===== config.mk =====
export PLATFORM = ihp-sg13g2
export DESIGN_NAME = uart_tx
export DESIGN_NICKNAME = d
export VERILOG_FILES = /design/src/rtl/uart_pkg.sv /design/src/rtl/uart_tx.sv
export SDC_FILE = /design/constraint.sdc
export NUM_CORES = 1
export LEC_CHECK = 0
export ABC_AREA = 1
export BUFFER_PORTS_ARGS = -buffer_cell sg13g2_buf_1
export CAP_MARGIN = 25
export CELL_PAD_IN_SITES_DETAIL_PLACEMENT = 2
export CELL_PAD_IN_SITES_GLOBAL_PLACEMENT = 2
export CORE_MARGIN = 22
export CORE_UTILIZATION = 37
export DETAILED_ROUTE_END_ITERATION = 16
export PLACE_DENSITY = 0.95
export SETUP_SLACK_MARGIN = 0.15
export SKIP_LAST_GASP = 1
export SLEW_MARGIN = 0
export SYNTH_ARGS = -nofsm -noshare
export SYNTH_HDL_FRONTEND = slang
export SYNTH_SLANG_ARGS = --single-unit

===== constraint.sdc =====
create_clock -name clk -period 3.2 [get_ports clk]
set_clock_uncertainty 0.1 [all_clocks]
set_input_delay 0.32 -clock clk [delete_from_list [all_inputs] [get_ports clk]]
set_output_delay 0.32 -clock clk [all_outputs]
set_load 0.1 [all_outputs]

===== src/rtl/uart_pkg.sv =====
// Shared UART definitions: transmitter/receiver state encoding, default frame
// geometry and the parity helper.
package uart_pkg;

  typedef enum logic [2:0] {
    IDLE,
    ARMED,
    START,
    DATA,
    PARITY,
    STOP
  } state_e;

  localparam int unsigned DEF_DATA_BITS = 8;
  localparam int unsigned DEF_STOP_BITS = 1;
  localparam int unsigned MAX_DATA_BITS = 9;

  // Zero-extension to MAX_DATA_BITS leaves the XOR reduction unchanged.
  function automatic logic frame_parity(input logic [MAX_DATA_BITS-1:0] data,
                                        input logic odd);
    return (^data) ^ odd;
  endfunction

endpackage


===== src/rtl/uart_tx.sv =====
// UART transmitter: accepts one word over valid/ready and serialises it as
// start bit, LSB-first data, optional parity and stop bits, one bit per baud tick.
module uart_tx
  import uart_pkg::*;
#(
  parameter int unsigned DataBits  = DEF_DATA_BITS,
  parameter int unsigned StopBits  = DEF_STOP_BITS,
  parameter int unsigned ParityEn  = 0,
  parameter int unsigned ParityOdd = 0
) (
  input  logic                clk,
  input  logic                rst,
  input  logic                baud_tick,
  output logic                baud_en,
  input  logic [DataBits-1:0] data_in,
  input  logic                valid,
  output logic                ready,
  output logic                tx,
  output logic                busy,
  output logic                tx_done
);

  localparam int unsigned IDX_W = $clog2(DataBits);

  state_e              state;
  state_e              state_next;
  logic [DataBits-1:0] shift_reg;
  logic [IDX_W-1:0]    bit_idx;
  logic                stop_cnt;
  logic                parity_bit;
  logic                last_bit;
  logic                last_stop;

  assign last_bit  = (bit_idx == IDX_W'(DataBits - 1));
  assign last_stop = (stop_cnt == 1'(StopBits - 1));

  assign ready   = (state == IDLE);
  assign busy    = (state != IDLE);
  assign baud_en = busy;

  always_ff @(posedge clk or posedge rst) begin
    if (rst) begin
      state <= IDLE;
    end else begin
      state <= state_next;
    end
  end

  always_comb begin
    state_next = state;
    case (state)
      IDLE:    if (valid) state_next = ARMED;
      ARMED:   if (baud_tick) state_next = START;
      START:   if (baud_tick) state_next = DATA;
      DATA:    if (baud_tick && last_bit) state_next = (ParityEn != 0) ? PARITY : STOP;
      PARITY:  if (baud_tick) state_next = STOP;
      STOP:    if (baud_tick && last_stop) state_next = IDLE;
      default: state_next = IDLE;
    endcase
  end

  // The word is shifted out, so parity is captured from data_in at accept time.
  always_ff @(posedge clk or posedge rst) begin
    if (rst) begin
      tx         <= 1'b1;
      tx_done    <= 1'b0;
      shift_reg  <= '0;
      bit_idx    <= '0;
      stop_cnt   <= 1'b0;
      parity_bit <= 1'b0;
    end else begin
      tx_done <= 1'b0;
      case (state)
        IDLE: begin
          if (valid) begin
            shift_reg  <= data_in;
            parity_bit <= frame_parity(MAX_DATA_BITS'(data_in), ParityOdd != 0);
          end
        end
        ARMED: begin
          if (baud_tick) tx <= 1'b0;
        end
        START: begin
          if (baud_tick) begin
            tx      <= shift_reg[0];
            bit_idx <= '0;
          end
        end
        DATA: begin
          if (baud_tick) begin
            if (last_bit) begin
              if (ParityEn != 0) begin
                tx <= parity_bit;
              end else begin
                tx       <= 1'b1;
                stop_cnt <= 1'b0;
              end
            end else begin
              bit_idx   <= bit_idx + 1'b1;
              tx        <= shift_reg[1];
              shift_reg <= shift_reg >> 1;
            end
          end
        end
        PARITY: begin
          if (baud_tick) begin
            tx       <= 1'b1;
            stop_cnt <= 1'b0;
          end
        end
        STOP: begin
          if (baud_tick) begin
            if (last_stop) tx_done  <= 1'b1;
            else           stop_cnt <= 1'b1;
          end
        end
        default: ;
      endcase
    end
  end

endmodule


==> results.cfg, run 1 <==
[clock_network]
cts.repair.resized = 0
cts_root_buffer = buf_2
clk_pin_slew_ns = 0.05
htreeDepth = 2
hold_buffers = 0
numClockSinks = 16
cts_buffer_depth = 2
cts_tree = built
cts_made_buffers = 5
postCtsSetupRepairBufs = 0
clock_latency_ns = 0.19

[pwr]
power.density_mw_per_mm2 = 499
p_int_mw = 0.528
clockPowerShare_pct = 8.6
switching_share_pct = 38.9
p_seq_share_pct = 49.9
p_comb_share_pct = 41.5
switchingPower_mw = 0.337
vdd_ir_drop_max_mv = 4.80
leakage_nw = 153

[min_path]
min-delay-start = shift_reg[2]$_DFFE_PP0P_
hp-class = reg -> reg
min_path_cells = 2

[setup_path]
critPathMaxFanout = 6
cp-start-kind = flip-flop
ff2ff_setup_slack_ns = 1.91
worst-setup-path-type = reg -> out
r2r-start = state[0]$_DFFE_PP0P_
endpoint_kind = primary output
arrival_ns = 1.08
crit_start = state[0]$_DFFE_PP0P_
r2r_cells = 8
required_ns = 2.78

[global_route]
overflow = 0
grt_first_pass_wirelength_um = 5540
antenna_found_initial = 0
grt_usage_pct = 4.37
grt_max_degree = 9
grt_pass1_vias = 862

[logic_synthesis]
yosysTopAreaCell = dfrbpq_1
synth_common_cells = nand2_1 (22), dfrbpq_1 (16), nor2_1 (15)
synth.most_common_cell = nand2_1
netlist_area_mm2 = 0.00157
synth_warnings = 1
synth_comb_area_leader = simple AND/OR/NAND/NOR gates
synthesis.nets = 123
synth.distinct_cells = 18
synth_xor_area_share_pct = 0
synth_seq_area_share_pct = 49.8
synth_compound_area_share_pct = 11.6
synth_mux_area_share_pct = 0
synthSimpleGateAreaFrac_pct = 32.7
synth_top_area_share_pct = 49.8
netlist_instances = 111
avgSynthCellArea_um2 = 14.2
synthTopCellsByArea = dfrbpq_1 (50%), nand2_1 (10%), nor2_1 (6.9%)
synthFlopType = dfrbpq_1
ys_ff_latch = 16

[status]
status = finished clean

[sta]
fin_crit_sh_pct = 46.8
hold_viol_final = 0
drv_fanout = 0
final-setup-viol-count = 0
rsz0062_at_grt = false
finalWorstSetupSlack_ns = 1.70
fin_tns_setup_ns = 0
drv_slew = 0
finalCriticalPeriod_ns = 1.50
relSlewSlack_pct = 83.1
maxClockFrequency_mhz = 668
holdWs_ns = 0.211
tightest_slew_ns = 0.424

[routing]
drtAntennaViolNets = 0
drt_iter0_markers = 42
vias_per_cell = 5.81
avgRoutedWirePerCell_um = 25.5
drc = 0
num_vias = 779
first_pass_iters = 4
wirelength_um = 3420

[die]
n_tap_cell = 0
die_y_um = 109
row_count = 17
die_area_mm2 = 0.0119
start_util_pct = 37.8
core_mm2 = 0.00416
die-width_um = 109
io_pins = 17

[run]
max_cap_viol_count = 0

[place]
place.gp.congestion = 0.503
port_buffers = 16
post-place-ws_ns = 1.90
hpwlAfterDp_um = 2860

[cells_and_area]
area_growth_pct = 10.1
largest_reg_flops = 8
num-nets-final = 148
fillers = 301
diodes = 0
drive_gt1_share_pct = 8.21
## layer usage
metal	track usage (%)	vias to the layer above	routed length (um)
Metal1	-	418	-
Metal5	0	-	0
Metal2	12.0	356	2030
Metal4	0	0	34
Metal3	6.25	5	1350
## layout make-up
| class | instances | area, um2 | area share, % |
|---|---|---|---|
| clock buffers | 5 | 45.4 | 2.62 |
| inverters | 9 | 54.4 | 3.14 |
| multi-input cells | 83 | 699 | 40.3 |
| flip-flops and latches | 16 | 784 | 45.2 |
| repair buffers | 21 | 152 | 8.79 |
## final timing paths
kind / endpoint
setup / recovery: ready
hold / removal: shift_reg[2]$_DFFE_PP0P_
setup reg to reg: shift_reg[4]$_DFFE_PP0P_
hold reg to reg: shift_reg[2]$_DFFE_PP0P_
max in group asynchronous: shift_reg[6]$_DFFE_PP0P_
min in group asynchronous: state[1]$_DFFE_PP0P_
## worst max-delay path, cell delays in order, from the launching register on
cell	delay, ns
dfrbpq_1	0.24
nor2_2	0.12
nand2_2	0.10
inv_1	0.07
buf_1	0.35
## power by group through the flow
stage / Sequential [mW] / Clock [mW] / Combinational [mW]
2_1_floorplan: 0.427 / 0 / 0.297
3_3_place_gp: 0.434 / 0 / 0.341
3_5_place_dp: 0.437 / 0 / 0.362
4_1_cts: 0.434 / 0.0767 / 0.365
5_1_grt: 0.440 / 0.0854 / 0.400
6_report: 0.432 / 0.0743 / 0.359
## layout by cell type (no fill, tap or decap)
cell type	n
a21oi_1	12
a22oi_1	1
and2_1	1
buf_1	21
buf_2	5
dfrbpq_1	16
inv_1	8
inv_4	1
nand2_1	22
nand2_2	3
nand2b_1	8
nand3_1	9
nor2_1	15
nor2_2	1
nor2b_1	2
nor2b_2	1
nor3_1	1
o21ai_1	7
## per-stage QoR
step | util [%] | instance area (um2) | total power [mW] | cells
detailed placement | 40.6 | 1690 | 0.799 | 129
global placement | 40.6 | 1690 | 0.775 | 129
floorplan | - | 1570 | 0.723 | 111
finish | 41.7 | 1730 | 0.865 | 134
global route | 41.7 | 1730 | 0.925 | 134
CTS | 41.7 | 1730 | 0.875 | 134
## cells by family after synthesis
family | after synthesis
simple gates | 63
buf+inv | 12
flops | 16
compound gates | 20
Power figures use the tool's default switching activity.
==> run 2: changes to the inputs <==
--- a/config.mk
+++ b/config.mk
@@ -11,9 +11,9 @@
 export CELL_PAD_IN_SITES_DETAIL_PLACEMENT = 2
 export CELL_PAD_IN_SITES_GLOBAL_PLACEMENT = 2
 export CORE_MARGIN = 22
-export CORE_UTILIZATION = 37
+export CORE_UTILIZATION = 34
 export DETAILED_ROUTE_END_ITERATION = 16
-export PLACE_DENSITY = 0.95
+export PLACE_DENSITY = 0.89
 export SETUP_SLACK_MARGIN = 0.15
 export SKIP_LAST_GASP = 1
 export SLEW_MARGIN = 0
==> constraint.sdc (replaced) <==
create_clock -name clk -period 1.55 [get_ports clk]
set_clock_uncertainty 0.1 [all_clocks]
set_input_delay 0.155 -clock clk [delete_from_list [all_inputs] [get_ports clk]]
set_output_delay 0.155 -clock clk [all_outputs]
set_load 0.1 [all_outputs]
==> run 2 against run 1 <==
Compared with the run above: sequential power grew 110%; routed wire length grew 6.4%; register-to-register slack lost 1.7 ns; power grew 110%; critical path type unchanged.
==> results.cfg, run 2 (synthesis results as in run 1) <==
[global_route]
grt_use_metal3_pct = 5.96
antenna_found_initial = 0
grt_pass1_vias = 866
grt_first_pass_wirelength_um = 5340
grt_max_degree = 9
overflow = 0
use_metal4_pct = 0
grt_usage_pct = 4.09
metal2_usage_pct = 11.1
grt.busiest_layer = Metal2

[sta]
fin_crit_sh_pct = 83.8
finalCriticalPeriod_ns = 1.30
relSlewSlack_pct = 83.2
drv_fanout = 0
tightest_slew_ns = 0.422
hold_viol_final = 0
maxClockFrequency_mhz = 770
drv_slew = 0
rsz0062_at_grt = false
final-setup-viol-count = 0
fin_tns_setup_ns = 0

[clock_network]
cts_tree = built
cts_made_buffers = 5
clk_pin_slew_ns = 0.05
hold_buffers = 0
cts_root_buffer = buf_2
htreeDepth = 2
cts_buffer_depth = 2
clock_latency_ns = 0.20
numClockSinks = 16

[die]
core_mm2 = 0.00435
io_pins = 17
die-width_um = 112
n_tap_cell = 0
die_area_mm2 = 0.0126
start_util_pct = 36.2
die_y_um = 112
row_count = 17

[pwr]
vdd_ir_drop_max_mv = 30.8
leakage_nw = 159
power.density_mw_per_mm2 = 1030

[cells_and_area]
layout_common_cells = buf_1 (25), nand2_1 (22), dfrbpq_1 (16), nor2_1 (15), a21oi_1 (12)
fillers = 321
area_growth_pct = 13.9
diodes = 0
regArea_um2 = 784
layout_commonest_cell = buf_1
drive_gt1_share_pct = 10.0
num-nets-final = 154
final_cells = 140
largest_reg_flops = 8
multi_input_area_um2 = 699

[min_path]
min-delay-start = data_in[7]
min_path_cells = 3
min_to = shift_reg[7]$_DFFE_PP0P_
hp-class = in -> reg

[setup_path]
cp_num_cells = 3
worst-setup-path-type = reg -> out
r2r_cells = 8
crit_family = buffers and inverters
cp_cell_sequence = nor2_2, nand2_2, buf_1
slowest_stage = buf_1
endpoint_kind = primary output
arrival_ns = 1.04
ff2ff_setup_slack_ns = 0.26
critPathMaxFanout = 6
regToRegEndpoint = shift_reg[2]$_DFFE_PP0P_
path_buf_inv = 1
cp-start-kind = flip-flop
crit_path_max_incr_delay_ns = 0.33
required_ns = 1.29
r2r-start = state[2]$_DFFE_PP0P_

[place]
port_buffers = 16
hpwlAfterDp_um = 2720
place.gp.congestion = 0.474
dp.cells = 129

[routing]
avgRoutedWirePerCell_um = 26.0
drc = 0
first_pass_iters = 4
vias_per_cell = 5.84
drtAntennaViolNets = 0
wirelength_um = 3640
num_vias = 818
drt_iter0_markers = 72

[run]
max_cap_viol_count = 0

[status]
status = finished clean
## run 2: cell count changes in the layout (fill, tap and decap cells not counted), sizes merged
| cell | before | now |
|---|---|---|
| buf | 26 | 32 |
## run 2: per-stage QoR
step	hold slack [ns]	total power [mW]	utilization, %	setup slack (ns)	area, um2
after global placement	0.189	1.64	39.2	0.310	1700
after global routing	0.0265	1.97	41.3	0.114	1790
after detailed placement	0.191	1.67	39.2	0.213	1700
after CTS	0.0261	1.83	40.2	0.185	1750
final	0.0400	1.85	41.3	0.251	1790
after floorplan	0.127	1.51	-	0.197	1590
## run 2: layout make-up
cell class	instances	share of cell area (%)
sequential	16	43.7
inverter	9	3.74
clock buffer	5	2.53
multi-input combinational	83	38.9
timing repair buffer	27	11.1
## run 2: worst reg2reg max path, stage by stage, from the launching register on
cell	delay, ns
dfrbpq_1	0.25
inv_4	0.05
nand2_2	0.07
nor2b_2	0.13
nand3_1	0.18
nand2_2	0.12
buf_2	0.15
nor2_1	0.05
a21oi_1	0.06
## run 2: report_power, final
group          switching (mW)  internal, mW
sequential             0.0852         0.810
combinational           0.547         0.243
clock                  0.0959        0.0639
total                   0.728          1.12
## run 2: worst max path at each step
stage                         start                  endpoint  slack [ns]
2_1_floorplan  state[0]$_DFFE_PP0P_  shift_reg[7]$_DFFE_PP0P_        0.20
3_3_place_gp   state[2]$_DFFE_PP0P_  shift_reg[0]$_DFFE_PP0P_        0.31
3_5_place_dp   state[2]$_DFFE_PP0P_  shift_reg[2]$_DFFE_PP0P_        0.21
4_1_cts        state[2]$_DFFE_PP0P_  shift_reg[2]$_DFFE_PP0P_        0.19
5_1_grt        state[2]$_DFFE_PP0P_  shift_reg[2]$_DFFE_PP0P_        0.11
6_report       state[0]$_DFFE_PP0P_                      busy        0.25
## run 2: routing by layer
layer / part of all wire [%] / vias to the layer above / wire length [um]
Metal1: - / 430 / -
Metal2: 58 / 374 / 2110
Metal3: 40 / 14 / 1450
Metal4: 2.0 / 0 / 74
Metal5: 0 / - / 0
## run 2: timing repair
action,4_1_cts,5_1_grt
resized for setup,0,1
endpoints found under the setup margin,0,4
setup buffers,0,6
==> run 3: changes to the inputs <==
--- a/config.mk
+++ b/config.mk
@@ -11,9 +11,9 @@
 export CELL_PAD_IN_SITES_DETAIL_PLACEMENT = 2
 export CELL_PAD_IN_SITES_GLOBAL_PLACEMENT = 2
 export CORE_MARGIN = 22
-export CORE_UTILIZATION = 34
+export CORE_UTILIZATION = 31
 export DETAILED_ROUTE_END_ITERATION = 16
-export PLACE_DENSITY = 0.89
+export PLACE_DENSITY = 0.86
 export SETUP_SLACK_MARGIN = 0.15
 export SKIP_LAST_GASP = 1
 export SLEW_MARGIN = 0
==> constraint.sdc (replaced) <==
create_clock -name clk -period 1.1 [get_ports clk]
set_clock_uncertainty 0.1 [all_clocks]
set_input_delay 0.11 -clock clk [delete_from_list [all_inputs] [get_ports clk]]
set_output_delay 0.11 -clock clk [all_outputs]
set_load 0.1 [all_outputs]
==> run 3 against run 2 <==
Compared with the run above: worst setup slack worse by 0.28 ns; largest cell class is now multi-input gates; largest power group is now combinational cells; sequential share of layout area is 9.9 points lower; the flow now finishes with violations (setup timing); global-route usage is 0.72 points higher; flip-flop and latch count stayed put; highest routed layer unchanged; non-clock buffer count is 23 higher.
==> results.cfg, run 3 (synthesis results as in run 1) <==
[status]
status = finished, violations left
violations = setup timing

[run]
max_cap_viol_count = 0

[global_route]
overflow = 0
grt_max_degree = 9
grt_usage_pct = 4.81
grt_first_pass_wirelength_um = 6980
antenna_found_initial = 0
grt_pass1_vias = 976

[routing]
avgRoutedWirePerCell_um = 29.8
first_pass_iters = 2
wirelength_um = 4950
drt_iter0_markers = 36
drtAntennaViolNets = 0
num_vias = 950
drc = 0
vias_per_cell = 5.72

[pwr]
p_int_mw = 2.19
p_seq_share_pct = 36.4
leakage_nw = 169
vdd_ir_drop_max_mv = 9.34
switchingPower_mw = 1.34
p_comb_share_pct = 53.7
power.density_mw_per_mm2 = 1510
clockPowerShare_pct = 9.8
power.total_mw = 3.54
switching_share_pct = 38.0

[clock_network]
htreeDepth = 2
cts_tree = built
numClockSinks = 16
clock_latency_ns = 0.19
hold_buffers = 0
cts_root_buffer = buf_4
clk_pin_slew_ns = 0.04
cts_made_buffers = 5
cts_buffer_depth = 2

[setup_path]
required_ns = 1.06
cp_common_cell = nand3_1
endpoint_kind = flip-flop
worst-setup-path-type = reg -> reg
critPathMaxFanout = 7
slowest_stage = dfrbpq_1
crit_family = simple AND/OR/NAND/NOR gates
arrival_ns = 1.10
cp_cell_sequence = nand3_1, nand3_1, nand2_2, buf_8, nor2_1, a21oi_2
cp-start-kind = flip-flop
path_buf_inv = 1
crit_path_max_incr_delay_ns = 0.22

[die]
die_area_mm2 = 0.0133
io_pins = 17
die_y_um = 115
row_count = 18
n_tap_cell = 0
start_util_pct = 32.6
die-width_um = 115
core_mm2 = 0.00483

[sta]
finalWorstSetupSlack_ns = -0.0330
drv_fanout = 0
tightest_slew_ns = 0.249
final-setup-viol-count = 3
fin_crit_sh_pct = 103
rsz0062_at_grt = true
hold_viol_final = 0
finalCriticalPeriod_ns = 1.13
relSlewSlack_pct = 90.1
maxClockFrequency_mhz = 883
drv_slew = 0

[place]
place.gp.congestion = 0.491
post-place-ws_ns = -0.0172
hpwlAfterDp_um = 2860
port_buffers = 16

[cells_and_area]
num-nets-final = 177
area_growth_pct = 48.3
largest_reg_flops = 8
layout_commonest_cell = buf_1
fillers = 328
drive_gt1_share_pct = 38.6
diodes = 0
final_util_pct = 48.3
layout_common_cells = buf_1 (35), nand2_1 (14), dfrbpq_1 (13), nor2_2 (12)

[min_path]
hp-class = in -> reg
[run 3: power groups by stage]
stage	logic, mW	clock network [mW]	registers [mW]
finish	1.90	0.348	1.29
global route	2.02	0.385	1.31
CTS	1.67	0.349	1.27
detailed placement	1.27	0	1.27
global placement	1.21	0	1.26
floorplan	0.898	0	1.25
[run 3: layer usage]
layer   share of wire [%]  GRT usage (%)  vias up  wire length (um)
Metal4               0.91              0        0                45
Metal5                  0              0        -                 0
Metal1                  -              -      484                 -
Metal3                 34           6.66       12              1690
Metal2                 65           13.5      454              3210
[run 3: final timing paths]
check / start / end / slack, ns / depth (start not counted)
setup / recovery: bit_idx[0]$_DFFE_PP0P_ / shift_reg[2]$_DFFE_PP0P_ / -0.03 / 6
hold / removal: data_in[7] / shift_reg[7]$_DFFE_PP0P_ / 0.02 / 3
setup reg to reg: bit_idx[0]$_DFFE_PP0P_ / shift_reg[2]$_DFFE_PP0P_ / -0.03 / 6
hold reg to reg: shift_reg[5]$_DFFE_PP0P_ / shift_reg[5]$_DFFE_PP0P_ / 0.22 / 2
max in group asynchronous: rst / shift_reg[4]$_DFFE_PP0P_ / 0.57 / 3
min in group asynchronous: rst / shift_reg[5]$_DFFE_PP0P_ / 0.30 / 3
[run 3: worst min-delay path, stage by stage]
cell	delay [ns]
buf_1	0.06
nand3_1	0.05
nand2_1	0.05
[run 3: final cells by class]
cell class,instances,area [um2],area share [%]
multi-input combinational,83,818,35.0
clock buffer,8,94.3,4.04
inverter,9,70.8,3.03
timing repair buffer,50,562,24.1
sequential,16,789,33.8
[run 3: metrics by stage]
stage	instance area, um2	instances	hold slack (ns)	TNS, ns
global route	2340	166	0.0275	-0.767
detailed placement	1830	136	0.201	-0.0346
floorplan	1590	111	0.0821	-1.88
global placement	1830	136	0.192	0
CTS	2180	154	0.00234	0
finish	2340	166	0.0171	-0.0352
[run 3: timing repair]
item	4_1_cts	5_1_grt
endpoints found under the setup margin	17	17
pin swaps	4	10
setup buffers	10	12
gates resized for setup	29	19
